===== src/rtl/seq_booth_mul_if.sv =====
// -----------------------------------------------------------------------------
// seq_booth_mul_if
// Request/response bundle between an initiator and the sequential Booth
// multiplier. The clock and reset stay outside the bundle as plain ports.
//
//   enable    : initiator -> multiplier, starts an operation and holds it
//   M, R      : initiator -> multiplier, signed fixed-point operands
//   mulResult : multiplier -> initiator, signed fixed-point product
//   finish    : multiplier -> initiator, mulResult valid for this request
//   busy      : multiplier -> initiator, Booth iteration in progress
// -----------------------------------------------------------------------------
interface seq_booth_mul_if #(
    parameter int N = 16
);
    logic                enable;
    logic signed [N-1:0] M;
    logic signed [N-1:0] R;
    logic signed [N-1:0] mulResult;
    logic                finish;
    logic                busy;

    modport master (
        output enable,
        output M,
        output R,
        input  mulResult,
        input  finish,
        input  busy
    );

    modport slave (
        input  enable,
        input  M,
        input  R,
        output mulResult,
        output finish,
        output busy
    );
endinterface


===== src/rtl/seq_booth_mul.sv =====
// -----------------------------------------------------------------------------
// seq_booth_mul
// Sequential radix-2 Booth multiplier for signed Q(N-FRAC).FRAC operands.
// One Booth step per clock; the product is rescaled by an arithmetic shift
// right of FRAC (floor) and returned as an N-bit fixed-point value.
//
// Ports:
//   clk    : clock, all state changes on the rising edge
//   reset  : synchronous active-high reset
//   bus    : seq_booth_mul_if.slave (enable, M, R, mulResult, finish, busy)
//
// Timing: the edge that samples enable in IDLE captures the operands; N
// Booth steps follow, and finish is first visible N+1 cycles after that edge.
//
// Build option: define SEQ_MUL_SAT_EN to clamp out-of-range products to the
// signed N-bit limits instead of wrapping.
// -----------------------------------------------------------------------------
module seq_booth_mul #(
    parameter int N    = 16,
    parameter int FRAC = 8
) (
    input  logic            clk,
    input  logic            reset,
    seq_booth_mul_if.slave  bus
);

    localparam int CW = $clog2(N + 1);

    typedef enum logic [1:0] {
        IDLE = 2'd0,
        RUN  = 2'd1,
        DONE = 2'd2
    } state_t;

    state_t              state;
    logic signed [N-1:0] mCap;
    // Accumulator layout: {A[N-1:0], Q[N-1:0], Qm1}
    logic [2*N:0]        acc;
    logic [CW-1:0]       cnt;
    logic signed [N-1:0] mulResult;
    logic                finish;
    logic                busy;

    logic signed [N:0]   aExt;
    logic signed [N:0]   mExt;
    logic signed [N:0]   sum;
    logic [2*N:0]        accNext;
    logic signed [N-1:0] resultFit;

`ifdef SEQ_MUL_SAT_EN
    // top holds product bits [2N-1:N+FRAC-1]; they must all equal the sign
    // bit for the rescaled value to fit in N bits.
    function automatic logic signed [N-1:0] fitResult(
        input logic [N-FRAC:0] top,
        input logic [N-1:0]    mid
    );
        if ((&top) || !(|top))
            return mid;
        else if (top[N-FRAC])
            return {1'b1, {(N-1){1'b0}}};
        else
            return {1'b0, {(N-1){1'b1}}};
    endfunction
`else
    function automatic logic signed [N-1:0] fitResult(
        input logic [N-1:0] mid
    );
        return mid;
    endfunction
`endif

    // The add/subtract is done one bit wider than A so that the most
    // negative multiplicand cannot overflow; the arithmetic shift right then
    // brings the sum back to N bits without losing the sign.
    always_comb begin
        aExt = {acc[2*N], acc[2*N:N+1]};
        mExt = {mCap[N-1], mCap};
        sum  = aExt;
        case (acc[1:0])
            2'b01:   sum = aExt + mExt;
            2'b10:   sum = aExt - mExt;
            default: sum = aExt;
        endcase
        accNext = {sum, acc[N:1]};
    end

    // Product bit i lives at acc[i+1]; select bits [N+FRAC-1:FRAC].
`ifdef SEQ_MUL_SAT_EN
    assign resultFit = fitResult(acc[2*N:N+FRAC], acc[N+FRAC:FRAC+1]);
`else
    assign resultFit = fitResult(acc[N+FRAC:FRAC+1]);
`endif

    always_ff @(posedge clk) begin
        if (reset) begin
            state     <= IDLE;
            finish    <= 1'b0;
            busy      <= 1'b0;
            mulResult <= '0;
            acc       <= '0;
            cnt       <= '0;
        end else begin
            case (state)
                IDLE: begin
                    if (bus.enable) begin
                        mCap  <= bus.M;
                        acc   <= {{N{1'b0}}, bus.R, 1'b0};
                        cnt   <= '0;
                        busy  <= 1'b1;
                        state <= RUN;
                    end
                end
                RUN: begin
                    if (!bus.enable) begin
                        busy  <= 1'b0;
                        state <= IDLE;
                    end else if (cnt == CW'(N)) begin
                        mulResult <= resultFit;
                        finish    <= 1'b1;
                        busy      <= 1'b0;
                        state     <= DONE;
                    end else begin
                        acc <= accNext;
                        cnt <= cnt + 1'b1;
                    end
                end
                DONE: begin
                    // Holding enable keeps the result up; no restart from here.
                    if (!bus.enable) begin
                        finish <= 1'b0;
                        state  <= IDLE;
                    end
                end
                default: begin
                    finish <= 1'b0;
                    busy   <= 1'b0;
                    state  <= IDLE;
                end
            endcase
        end
    end

    assign bus.mulResult = mulResult;
    assign bus.finish    = finish;
    assign bus.busy      = busy;

endmodule


===== src/flat_wrapper.sv =====
// flat-port wrapper written by rule: the top's interface ports become plain ports
module seq_booth_mul_flat 
#(
    parameter int N    = 16,
    parameter int FRAC = 8
)
  (clk, reset, bus_enable, bus_M, bus_R, bus_mulResult, bus_finish, bus_busy);
  seq_booth_mul_if #(.N(N)) bus_i ();
  input  logic clk;
  input  logic reset;
  input wire logic [$bits(bus_i.enable)-1:0] bus_enable;
  input wire logic [$bits(bus_i.M)-1:0] bus_M;
  input wire logic [$bits(bus_i.R)-1:0] bus_R;
  output wire logic [$bits(bus_i.mulResult)-1:0] bus_mulResult;
  output wire logic [$bits(bus_i.finish)-1:0] bus_finish;
  output wire logic [$bits(bus_i.busy)-1:0] bus_busy;
  assign bus_i.enable = bus_enable;
  assign bus_i.M = bus_M;
  assign bus_i.R = bus_R;
  assign bus_mulResult = bus_i.mulResult;
  assign bus_finish = bus_i.finish;
  assign bus_busy = bus_i.busy;
  seq_booth_mul #(.N(N), .FRAC(FRAC)) u_core (.clk(clk), .reset(reset), .bus(bus_i));
endmodule

===== config.mk =====
export PLATFORM = ihp-sg13g2
export DESIGN_NAME = seq_booth_mul_flat
export DESIGN_NICKNAME = d
export VERILOG_FILES = /design/src/rtl/seq_booth_mul_if.sv /design/src/rtl/seq_booth_mul.sv /design/src/flat_wrapper.sv
export SDC_FILE = /design/constraint.sdc
export NUM_CORES = 1
export LEC_CHECK = 0
export BUFFER_PORTS_ARGS = -buffer_cell sg13g2_buf_2
export CORE_MARGIN = 25
export CORE_UTILIZATION = 30
export DETAILED_ROUTE_END_ITERATION = 7
export SKIP_CTS_REPAIR_TIMING = 1
export SLEW_MARGIN = 40
export SYNTH_ARGS = -nofsm -noshare
export SYNTH_HDL_FRONTEND = slang
export SYNTH_SLANG_ARGS = --single-unit

===== constraint.sdc =====
create_clock -name clk -period 2.4 [get_ports clk]
set_clock_uncertainty 0.2 [all_clocks]
set_input_delay 0.48 -clock clk [delete_from_list [all_inputs] [get_ports clk]]
set_output_delay 0.48 -clock clk [all_outputs]
set_load 0.1 [all_outputs]

# Word level (Yosys, flattened, before mapping)
# Index checks and enable logic that the tools add are counted.
[op_classes] n_lt_le_gt_ge=0 eq_ne=12 div_mod_pow=0 add_sub_neg=3 muxes=22 multipliers=0 n_shift=0 n_bitwise=3 reduce_logical=9
[ops] op="33-bit 2-to-1 mux" n=3
[ops] op="33-bit case mux with 2 select lines" n=1
[ops] op="17-bit case mux with 2 select lines" n=1
[ops] op="16-bit by 16-bit adder with 17-bit output" n=1
[ops] op="16-bit by 16-bit subtractor with 17-bit output" n=1
[ops] op="5-bit 2-to-1 mux" n=3
[ops] op="3-bit AND reduction" n=4
[ops] op="5-bit case mux with 2 select lines" n=1
[ops] op="2-bit 2-to-1 mux" n=4
[ops] op="2-bit inequality test, second input constant" n=4
[ops] op="4-bit AND reduction" n=2
[ops] op="1-bit 2-to-1 mux" n=6
[ops] op="1-bit case mux with 3 select lines" n=2
[ops] op="2-bit case mux with 3 select lines" n=1
[ops] op="5-bit by 1-bit adder with 5-bit output, second input constant" n=1
[ops] op="5-bit == test, second input constant" n=1
[ops] op="5-bit AND reduction" n=1
[ops] op="2-bit by 1-bit == test with 1-bit output, second input constant" n=2
[ops] op="2-bit == test, second input constant" n=2
[ops] op="3-bit by 2-bit inequality test with 1-bit output, second input constant" n=1
[ops] op="3-bit inequality test, second input constant" n=1
[ops] op="1-bit inverter" n=3
[ops] op="2-bit zero test" n=1
[ops] op="2-bit by 1-bit inequality test with 1-bit output, second input constant" n=1
[ops] op="2-bit nonzero test" n=1
[totals] register_bits=74 romBits=0 in_bits=35 mem_bits_rw=0 out_inout_bits=18 wordCells=57 memories=0 latch_bits=0

# Depth between registers and ports, before layout
# Gate-level depths: netlist (run 1).
[logic_depth] depth_word=5 depth_mapped=16 mapped_depth_nobuf=12

# Worst setup path after synthesis (run 1)
# No wires, ideal clock.
[synth_path] path_kind="register -> register" from="register u_core.acc[1]" to="register u_core.acc[31]" path_slack_ps=237 n_path_buf=4 t_required_ps=2078 path_stages_with_launch=17 period_less_slack_ps=2163 setup_time_ps=122 arrival_time_ps=1841 cell_sequence="dfrbpq_1 > buf_8 > nor2b_1 > buf_4 > nor2_1 > a21o_1 > a221oi_1 > buf_2 > o21ai_1 > and2_1 > o21ai_1 > nand4_1 > buf_8 > nor3_2 > nor3_2 > or4_1 > nand4_1"
[synth_via] elab_chain_cells=5 elab_cells_between_ends=6 classes_between="eq/ne: 2; mux: 4"
[synth_rtl] element="start: declaration" line_no="seq_booth_mul.sv:38" rtl="logic [2*N:0] acc;"
[synth_rtl] element="start signal: assignment" line_no="seq_booth_mul.sv:107" rtl="acc <= {{N{1'b0}}, bus.R, 1'b0};"
[synth_rtl] element="start signal: assignment" line_no="seq_booth_mul.sv:123" rtl="acc <= accNext;"
[synth_rtl] element="2-bit == test or 2-bit by 1-bit == test with 1-bit output (tied branches)" line_no="seq_booth_mul.sv:79" rtl="case (acc[1:0])"
[synth_rtl] element="17-bit case mux with 2 select lines *" line_no="seq_booth_mul.sv:79"
[synth_rtl] element="33-bit 2-to-1 mux *" line_no="seq_booth_mul.sv:117" rtl="end else if (cnt == CW'(N)) begin"
[synth_rtl] element="33-bit 2-to-1 mux *" line_no="seq_booth_mul.sv:114" rtl="if (!bus.enable) begin"
[synth_rtl] element="33-bit case mux with 2 select lines *" line_no="seq_booth_mul.sv:103" rtl="case (state)"
# Mark *: on every way between the ends. The rest lies on a longest branch, timed or not. The select of a mux whose other input is x is not followed.
# A chain may end at the register's enable or synchronous reset.

# Worst setup path after layout (run 1)
[layout_path] from="register u_core.mCap[1]" to="register u_core.acc[29]"
[layout_via] elab_chain_cells=5 elab_cells_between_ends=6 classes_between="add/sub: 2; mux: 4"
[layout_rtl] element="start: declaration" line_no="seq_booth_mul.sv:36" rtl="logic signed [N-1:0] mCap;"
[layout_rtl] element="start signal: assignment" line_no="seq_booth_mul.sv:106" rtl="mCap <= bus.M;"
[layout_rtl] element="16-bit by 16-bit subtractor with 17-bit output or 16-bit by 16-bit adder with 17-bit output (tied branches)" line_no="seq_booth_mul.sv:81, seq_booth_mul.sv:80"
[layout_rtl] element="17-bit case mux with 2 select lines *" line_no="seq_booth_mul.sv:79"
[layout_rtl] element="33-bit 2-to-1 mux *" line_no="seq_booth_mul.sv:117"
[layout_rtl] element="33-bit 2-to-1 mux *" line_no="seq_booth_mul.sv:114"
[layout_rtl] element="33-bit case mux with 2 select lines *" line_no="seq_booth_mul.sv:103"
# Marked as above.

==> impl_metrics.py, run 1 <==
metrics = {
    "critical_path": {
        "path_cells": "nor3_2 > buf_8 > and4_1 > nand2b_1 > a221oi_1 > nand2_2 > nor3_1 > o21ai_1 > nand4_1 > buf_2 > buf_1 > buf_1 > a21o_1 > nand4_1 > xnor2_1 > o21ai_1",
        "critPathKind": "flip-flop to flip-flop",
        "critPathCaptureType": "flip-flop",
        "crit_fanout": 6,
        "worstPathBufferInverterCount": 4,
        "slowest_stage": "a221oi_1",
        "cp.arrival_ns": 2.31,
        "crit_required_ns": 2.38,
        "slowest_delay_ns": 0.22,
        "critPathTopFamily": "simple AND/OR/NAND/NOR gates",
        "cp-start-kind": "flip-flop",
    },
    "floorplanning": {
        "die_y_um": 226,
        "start_util_pct": 30.5,
        "core_um2": 30500,
        "tap_cells": 0,
        "fp.dieW_um": 226,
        "die_area_um2": 51200,
        "ios": 53,
        "row_count": 46,
    },
    "pwr": {
        "p_sw_share_pct": 21.0,
        "p_clk_share_pct": 38.0,
        "power_frac_comb_pct": 14.8,
        "seq_power_share_pct": 47.2,
        "p_leak_nw": 1240,
        "p_per_area_nw_per_um2": 334,
        "internal-power_mw": 3.00,
        "irDropWorstVdd_uv": 5680,
        "p_sw_mw": 0.800,
    },
    "sta": {
        "hold_viol": 0,
        "slew_viol_final": 0,
        "grt_setup_unrepaired": "yes",
        "period_share_pct": 97.2,
        "min_period_ns": 2.33,
        "fanout_violations": 1,
        "max_freq_ghz": 0.429,
        "tns_ns": 0,
        "hold_slack_ns": 0.0962,
        "finalWorstSetupSlack_ns": 0.0678,
        "setup_viol_count_final": 0,
        "worst_slew_pin_slew_ns": 0.361,
        "relSlewSlack_pct": 85.6,
    },
    "clock_network": {
        "numCtsBuffers": 17,
        "cts_tree": "done",
        "cts.path.max_buffers": 2,
        "cts_root_buf": "buf_8",
        "cts-htree-levels": 4,
        "cts_sinks": 74,
        "path_clk_slew_ns": 0.03,
        "clk_latency_ns": 0.31,
    },
    "synth": {
        "avgSynthCellArea_um2": 13.7,
        "synthTopCellsByArea": "dfrbpq_1 39%, nand2_1 8.3%, a21oi_1 7.4%",
        "yosysMostFrequentCell": "nand2_1",
        "synth_largest_area_cell": "dfrbpq_1",
        "synth_warnings": 1,
        "seq_area_frac_synth_pct": 38.9,
        "synth_ff_type": "dfrbpq_1",
        "ys_top_cells_by_count": "107 x nand2_1, 78 x nor2_1, 76 x a21oi_1",
        "synth_top_cell_area_share_pct": 38.9,
        "postSynthCellCount": 678,
        "ys_ff_latch": 74,
        "syn-cell-area_um2": 9310,
        "ys_types": 32,
    },
    "routing": {
        "dr.pass1.iters": 4,
        "vias_per_cell": 5.76,
        "drt_wl_total_mm": 19.4,
        "drt_iter0_drc": 195,
        "vias": 4999,
        "drc_errors": 0,
        "ant_nets": 0,
        "wl_per_cell_um": 22.3,
    },
    "grt": {
        "overflow": 0,
        "grt_max_degree": 17,
        "grt_pass1_wl_mm": 30.5,
        "grt_pass1_vias": 4890,
        "grt_use_total_pct": 5.13,
        "antenna_found_initial": 0,
    },
    "cells_and_area": {
        "antenna_cells": 0,
        "final_cell_area_um2": 11400,
        "drive_gt1_share_pct": 12.6,
        "areaGrowthSynthToFinish_pct": 22.3,
        "fin_nets": 899,
    },
    "outcome": {
        "violations": "fanout limit",
        "status": "finished, violations left",
    },
    "worst_hold_path": {
        "hp-class": "flip-flop to flip-flop",
    },
    "place": {
        "gp_congestion": 0.472,
        "dpl.hpwl_mm": 14.9,
        "port_buffers": 52,
        "place_area_um2": 10300,
        "preCtsSetupSlack_ns": 0.0662,
    },
    "flow_run": {
        "max_cap_violations": 0,
    },
}
## tightest hold or removal path, cell delays in order (launching register included)
cell      delay, ns
dfrbpq_1       0.17
nand2_1        0.04
a21oi_1        0.05
## registers in the layout, indices dropped and copies added, names as in the netlist
signal / count
u_core.acc: 33
u_core.bus.mulResult: 16
u_core.mCap: 16
u_core.cnt: 5
u_core.state: 2
u_core.bus.busy: 1
u_core.bus.finish: 1
## layer usage
metal	vias up	GRT usage (%)	part of all wire, %	wire length [um]
Metal4	0	0	3.6	705
Metal3	115	7.72	41	7940
Metal1	2680	-	-	-
Metal2	2204	13.4	55	10700
Metal5	-	0	0	0
## placed cells by master, fill, tap and decap left out, types with 28 or more instances in the layout
| master | n |
|---|---|
| tiehi | 74 |
| inv_1 | 28 |
| xnor2_1 | 30 |
| o21ai_1 | 43 |
| a21oi_1 | 75 |
| dfrbpq_1 | 69 |
| nand2_1 | 105 |
| nor2_1 | 77 |
| buf_1 | 86 |
| buf_2 | 67 |
## path summary, 6_finish.rpt
kind,from,end,slack (ns),cells past startpoint
min,u_core.bus.mulResult[7]$_SDFFE_PP0P_,u_core.bus.mulResult[7]$_SDFFE_PP0P_,0.1,2
max,u_core.mCap[1]$_DFFE_PP_,u_core.acc[29]$_SDFFE_PP0P_,0.07,16
min reg2reg,u_core.bus.mulResult[7]$_SDFFE_PP0P_,u_core.bus.mulResult[7]$_SDFFE_PP0P_,0.1,2
max reg2reg,u_core.mCap[1]$_DFFE_PP_,u_core.acc[29]$_SDFFE_PP0P_,0.07,16
## stage by stage
| stage | utilization, % | power, mW | std cells |
|---|---|---|---|
| 6_report | 37.3 | 3.80 | 868 |
| 5_1_grt | 37.3 | 3.97 | 868 |
| 4_1_cts | 36.2 | 3.78 | 838 |
| 2_1_floorplan | - | 2.21 | 751 |
| 3_3_place_gp | 33.6 | 2.31 | 815 |
| 3_5_place_dp | 33.6 | 2.31 | 815 |
## kinds of logic after synthesis
| logic type | synth area share [%] |
|---|---|
| simple gates | 27.8 |
| compound gates | 17.6 |
| buf+inv | 7.85 |
| flops | 38.9 |
| xor+xnor | 5.61 |
| mux | 2.14 |
| other cells | 0.0779 |
## layout make-up
class                      instances  area (um2)
timing repair buffer             157        1320
clock inverter                     6        32.7
fill                            2017       19200
clock buffer                      17         749
inverter                          22         120
sequential                        74        3630
tie                               74         537
multi-input combinational        518        5000
## power by group through the flow
stage / Clock [mW] / Sequential, mW / Combinational (mW)
6_report: 1.44 / 1.80 / 0.564
5_1_grt: 1.54 / 1.80 / 0.629
4_1_cts: 1.48 / 1.79 / 0.511
3_5_place_dp: 0 / 1.81 / 0.506
3_3_place_gp: 0 / 1.80 / 0.503
2_1_floorplan: 0 / 1.78 / 0.425
(Power assumes the default switching activity.)
==> inputs of run 2 (changes only) <==
==> constraint.sdc (replaced) <==
create_clock -name clk -period 2.5 [get_ports clk]
set_clock_uncertainty 0.2 [all_clocks]
set_input_delay 0.5 -clock clk [delete_from_list [all_inputs] [get_ports clk]]
set_output_delay 0.5 -clock clk [all_outputs]
set_load 0.1 [all_outputs]
==> run 2 against run 1 <==
The run still ends with fanout limit unresolved. Critical path depth fell by 2. Worst hold slack got worse by 0.0020 ns. Sequential power decreased by 4%. Via count decreased by 1.5%. Die area is the same. Critical path type unchanged. Critical endpoint is now u_core.acc[25]$_SDFFE_PP0P_. Setup slack better by 0.080 ns. Power down 5.2%. Routed wire length fell by 2.3%. Largest cell class unchanged. Maximum frequency is 0.86% lower.
==> impl_metrics.py, run 2 (synthesis gave the netlist of run 1 again) <==
metrics = {
    "outcome": {
        "status": "finished, violations left",
        "violations": "fanout limit",
    },
    "flow_run": {
        "max_cap_violations": 0,
    },
    "place": {
        "dpl.hpwl_mm": 14.9,
        "gp_congestion": 0.474,
        "dp_cells": 805,
        "port_buffers": 52,
    },
    "cells_and_area": {
        "instances_no_fill": 843,
        "reg_top3": "u_core.acc (33), u_core.bus.mulResult (16), u_core.mCap (16)",
        "largest_reg_flops": 33,
        "drive_gt1_share_pct": 11.2,
        "fin_nets": 874,
        "top_register": "u_core.acc",
        "layout_common_cells": "106 x nand2_1, 78 x nor2_1, 76 x a21oi_1, 74 x tiehi, 73 x dfrbpq_1",
        "layout_commonest_cell": "nand2_1",
        "areaGrowthSynthToFinish_pct": 19.3,
        "antenna_cells": 0,
    },
    "critical_path": {
        "path_cells": "nor3_2 > buf_2 > nand4_1 > buf_2 > a221oi_1 > buf_1 > nor2_1 > nor2b_1 > nand3_1 > nand4_1 > or4_1 > xnor2_1 > a22oi_1 > nor2_1",
        "critPathCaptureType": "flip-flop",
        "slowest_delay_ns": 0.26,
        "crit_required_ns": 2.48,
        "critPathKind": "flip-flop to flip-flop",
        "cp-start-kind": "flip-flop",
        "slowest_stage": "or4_1",
        "cp.arrival_ns": 2.33,
        "crit_fanout": 8,
    },
    "routing": {
        "ant_nets": 0,
        "dr.pass1.iters": 4,
        "drt_wl_total_mm": 18.9,
        "drt_iter0_drc": 187,
        "metal4_length_um": 430,
        "wl_per_cell_um": 22.5,
        "vias": 4922,
        "drc_errors": 0,
        "vias_per_cell": 5.84,
        "wl_metal3_mm": 7.77,
        "metal2_length_mm": 10.7,
    },
    "clock_network": {
        "cts_tree": "done",
        "cts_root_buf": "buf_8",
        "path_clk_slew_ns": 0.03,
        "clk_latency_ns": 0.31,
        "cts_sinks": 74,
        "numCtsBuffers": 17,
        "cts.path.max_buffers": 2,
        "cts-htree-levels": 4,
    },
    "pwr": {
        "p_clk_share_pct": 38.5,
        "p_leak_nw": 1260,
        "seq_power_share_pct": 47.8,
        "p_sw_mw": 0.756,
        "irDropWorstVdd_uv": 6940,
        "internal-power_mw": 2.85,
        "power_frac_comb_pct": 13.7,
        "p_sw_share_pct": 21.0,
        "p_per_area_nw_per_um2": 324,
        "power_mw": 3.61,
    },
    "sta": {
        "grt_setup_unrepaired": "yes",
        "period_share_pct": 94.1,
        "slew_viol_final": 0,
        "hold_viol": 0,
        "min_period_ns": 2.35,
        "max_freq_ghz": 0.425,
        "fanout_violations": 1,
        "tns_ns": 0,
        "worst_slew_pin_slew_ns": 0.615,
        "setup_viol_count_final": 0,
        "relSlewSlack_pct": 75.5,
    },
    "grt": {
        "grt_pass1_vias": 4761,
        "grt_pass1_wl_mm": 29.8,
        "grt_use_total_pct": 4.99,
        "antenna_found_initial": 0,
        "grt_max_degree": 17,
        "overflow": 0,
    },
    "floorplanning": {
        "die_y_um": 226,
        "ios": 53,
        "fp.dieW_um": 226,
        "core_um2": 30500,
        "die_area_um2": 51200,
        "start_util_pct": 30.5,
        "row_count": 46,
        "tap_cells": 0,
    },
    "worst_hold_path": {
        "hp-class": "flip-flop to flip-flop",
    },
}
## run 2: cell count changes in the layout (fill, tap and decap cells not counted), moves of 3 or more
cell | previous run | this run
buf_1 | 86 | 64
dfrbpq_1 | 69 | 73
dfrbpq_2 | 5 | 1
buf_8 | 4 | 1
## run 2: stage by stage
step | hold slack (ns) | area, um2 | setup WS, ns | utilization (%)
6_report | 0.0942 | 11100 | 0.148 | 36.4
5_1_grt | 0.115 | 11100 | -0.0584 | 36.4
4_1_cts | 0.0997 | 11000 | 0.0861 | 35.9
3_5_place_dp | 0.0897 | 10200 | 0.113 | 33.4
3_3_place_gp | 0.0887 | 10200 | 0.168 | 33.4
2_1_floorplan | 0.0825 | 9840 | 0.337 | -
## run 2: worst max-delay path, delay by kind of cell, from the launching register on
family          cells  cell delay, ns
simple gates        8            1.01
flops               1            0.21
buf+inv             3            0.43
compound gates      2            0.27
xor+xnor            1            0.11
## run 2: power by group through the flow
stage,sequential [mW],clock (mW),combinational (mW)
after global placement,1.74,0,0.465
after floorplan,1.71,0,0.408
after CTS,1.72,1.42,0.470
after detailed placement,1.74,0,0.468
final,1.72,1.39,0.494
after global routing,1.73,1.47,0.550
## run 2: path summary, 6_finish.rpt
path	from	end	slack, ns	depth (start not counted)
hold / removal	u_core.bus.mulResult[14]$_SDFFE_PP0P_	u_core.bus.mulResult[14]$_SDFFE_PP0P_	0.09	2
setup reg to reg	u_core.mCap[1]$_DFFE_PP_	u_core.acc[25]$_SDFFE_PP0P_	0.15	14
hold reg to reg	u_core.bus.mulResult[14]$_SDFFE_PP0P_	u_core.bus.mulResult[14]$_SDFFE_PP0P_	0.09	2
setup / recovery	u_core.mCap[1]$_DFFE_PP_	u_core.acc[25]$_SDFFE_PP0P_	0.15	14
## run 2: final cells by class
type	instances	area (um2)
sequential	74	3630
clock inverter	6	32.7
multi-input combinational	518	4970
tie	74	537
inverter	22	120
clock buffer	17	749
timing repair buffer	132	1080
fill	2006	19400
## run 2: layer usage
layer	vias up	share of wire [%]	track usage (%)
Metal2	2209	57	13.2
Metal5	-	0	0
Metal1	2624	-	-
Metal4	0	2.3	0
Metal3	89	41	7.41
==> inputs of run 3 (changes only) <==
--- a/config.mk
+++ b/config.mk
@@ -9,6 +9,7 @@
 export CORE_MARGIN = 25
 export CORE_UTILIZATION = 30
 export DETAILED_ROUTE_END_ITERATION = 7
+export PLACE_DENSITY_LB_ADDON = 0.3
 export SKIP_CTS_REPAIR_TIMING = 1
 export SLEW_MARGIN = 40
 export SYNTH_ARGS = -nofsm -noshare
==> run 3 against run 2 <==
The run still ends with fanout limit unresolved. Non-clock buffer count stayed put. Setup slack better by 0.020 ns. First-iteration DRC count is 11% lower. Largest power group unchanged. Global-route usage is 0.20 points higher. Power hardly changed. Largest cell class unchanged. Register-to-register slack better by 0.02 ns.
==> impl_metrics.py, run 3 (synthesis gave the netlist of run 1 again) <==
metrics = {
    "critical_path": {
        "cp.arrival_ns": 2.31,
        "crit_fanout": 8,
        "cp-start-kind": "flip-flop",
        "slowest_delay_ns": 0.24,
        "crit_required_ns": 2.48,
        "worstRegToRegCells": 14,
        "path_cells": "nor3_2 > buf_1 > nand2_1 > a221oi_1 > a22oi_1 > nor3_1 > nand3_1 > nand4_1 > buf_2 > nor2_1 > o21ai_1 > and4_1 > xnor2_1 > o21ai_1",
        "r2r_end": "u_core.acc[27]$_SDFFE_PP0P_",
        "crit_top_cell": "o21ai_1",
        "critPathKind": "flip-flop to flip-flop",
        "r2r_slack_ns": 0.17,
        "reg2reg_from": "u_core.mCap[3]$_DFFE_PP_",
        "critPathCaptureType": "flip-flop",
        "slowest_stage": "a22oi_1",
    },
    "cells_and_area": {
        "largest_reg_flops": 33,
        "multi_input_area_um2": 4990,
        "layout_common_cells": "105 x nand2_1, 78 x nor2_1, 76 x a21oi_1, 74 x tiehi, 73 x dfrbpq_1",
        "layout_commonest_cell": "nand2_1",
        "drive_gt1_share_pct": 11.3,
        "antenna_cells": 0,
        "fin_nets": 874,
        "reg_top3": "u_core.acc (33), u_core.bus.mulResult (16), u_core.mCap (16)",
        "fin_util_pct": 36.5,
        "instances_no_fill": 843,
        "areaGrowthSynthToFinish_pct": 19.7,
        "fillers": 2037,
        "seq_area_um2": 3630,
        "top_register": "u_core.acc",
    },
    "clock_network": {
        "cts.path.max_buffers": 2,
        "cts_sinks": 74,
        "cts-htree-levels": 4,
        "numCtsBuffers": 17,
        "cts_tree": "done",
        "cts_root_buf": "buf_8",
        "path_clk_slew_ns": 0.03,
        "clk_latency_ns": 0.30,
    },
    "outcome": {
        "violations": "fanout limit",
        "status": "finished, violations left",
    },
    "flow_run": {
        "max_cap_violations": 0,
    },
    "sta": {
        "worst_slew_pin_slew_ns": 0.351,
        "max_freq_ghz": 0.429,
        "hold_viol": 0,
        "slew_viol_final": 0,
        "hold_slack_ns": 0.0948,
        "setup_viol_count_final": 0,
        "period_share_pct": 93.3,
        "min_period_ns": 2.33,
        "tns_ns": 0,
        "relSlewSlack_pct": 86.0,
        "fanout_violations": 1,
        "finalWorstSetupSlack_ns": 0.168,
    },
    "routing": {
        "ant_nets": 0,
        "vias": 4836,
        "drt_iter0_drc": 167,
        "vias_per_cell": 5.74,
        "drc_errors": 0,
        "dr.pass1.iters": 4,
        "wl_per_cell_um": 22.9,
        "drt_wl_total_mm": 19.3,
    },
    "place": {
        "dp_cells": 809,
        "gp_congestion": 0.480,
        "preCtsSetupSlack_ns": 0.0676,
        "dpl.hpwl_mm": 15.2,
        "port_buffers": 52,
    },
    "pwr": {
        "irDropWorstVdd_uv": 9180,
        "p_per_area_nw_per_um2": 324,
        "p_leak_nw": 1250,
    },
    "grt": {
        "grt_use_metal3_pct": 8.15,
        "grt_max_degree": 17,
        "busiest_layer": "Metal2",
        "use_metal2_pct": 13.1,
        "overflow": 0,
        "grt_util_metal4_pct": 0.0939,
        "antenna_found_initial": 0,
        "grt_use_total_pct": 5.20,
        "grt_pass1_wl_mm": 31.0,
        "grt_pass1_vias": 4960,
    },
    "worst_hold_path": {
        "holdPathEnd": "u_core.bus.mulResult[2]$_SDFFE_PP0P_",
        "hp-class": "flip-flop to flip-flop",
        "hold_depth": 2,
        "holdCritStartpoint": "u_core.bus.mulResult[2]$_SDFFE_PP0P_",
    },
    "floorplanning": {
        "fp.dieW_um": 226,
        "start_util_pct": 30.5,
        "core_um2": 30500,
        "tap_cells": 0,
        "die_area_um2": 51200,
        "ios": 53,
        "row_count": 46,
        "die_y_um": 226,
    },
}
==> run 3: cell count changes in the layout (fill, tap and decap cells not counted) <==
cell     delta
and2_1      -1
buf_4       +1
nor2b_1     -1
buf_8       +1
nor4_1      -1
nor4_2      +1
nand2_1     -1
and2_2      +1
nor2b_2     +1
nand2_2     +1
buf_1       +3
buf_2       -5
==> run 3: how the worst max path moves through the flow <==
stage                          startpoint                          end  slack (ns)  cells after the start
6_report         u_core.mCap[3]$_DFFE_PP_  u_core.acc[27]$_SDFFE_PP0P_        0.17                     14
5_1_grt          u_core.mCap[3]$_DFFE_PP_  u_core.acc[27]$_SDFFE_PP0P_       -0.01                     14
4_1_cts        u_core.acc[0]$_SDFFE_PP0P_  u_core.acc[25]$_SDFFE_PP0P_        0.07                     13
3_5_place_dp   u_core.acc[0]$_SDFFE_PP0P_  u_core.acc[25]$_SDFFE_PP0P_        0.07                     13
3_3_place_gp   u_core.acc[0]$_SDFFE_PP0P_  u_core.acc[25]$_SDFFE_PP0P_        0.13                     13
2_1_floorplan  u_core.acc[1]$_SDFFE_PP0P_  u_core.acc[31]$_SDFFE_PP0P_        0.34                     16
==> run 3: power breakdown <==
part | internal [mW] | switching [mW]
registers | 1.68 | 0.0463
logic | 0.210 | 0.291
clock network | 0.965 | 0.419
==> run 3: through the flow <==
step / cell area [um2] / total power [mW]
2_1_floorplan: 9840 / 2.12
3_3_place_gp: 10200 / 2.21
3_5_place_dp: 10200 / 2.21
4_1_cts: 11000 / 3.62
5_1_grt: 11100 / 3.76
6_report: 11100 / 3.61
==> run 3: worst max-delay path, delay by kind of cell (launching register included) <==
family / cells / cell delay [ns]
flops: 1 / 0.23
compound gates: 4 / 0.56
simple gates: 7 / 0.88
xor+xnor: 1 / 0.09
buf+inv: 2 / 0.24
==> run 3: cell type report <==
| class | instances | share of cell area, % |
|---|---|---|
| Sequential cell | 74 | 32.5 |
| Clock buffer | 17 | 6.72 |
| Tie cell | 74 | 4.82 |
| Inverter | 22 | 1.07 |
| Clock inverter | 6 | 0.293 |
| Timing Repair Buffer | 132 | 9.83 |
| Multi-Input combinational cell | 518 | 44.7 |
==> run 3: per-layer routing <==
layer / share of wire, % / wire length (um)
Metal2: 55 / 10500
Metal3: 43 / 8290
Metal4: 2.3 / 450
Metal5: 0 / 0
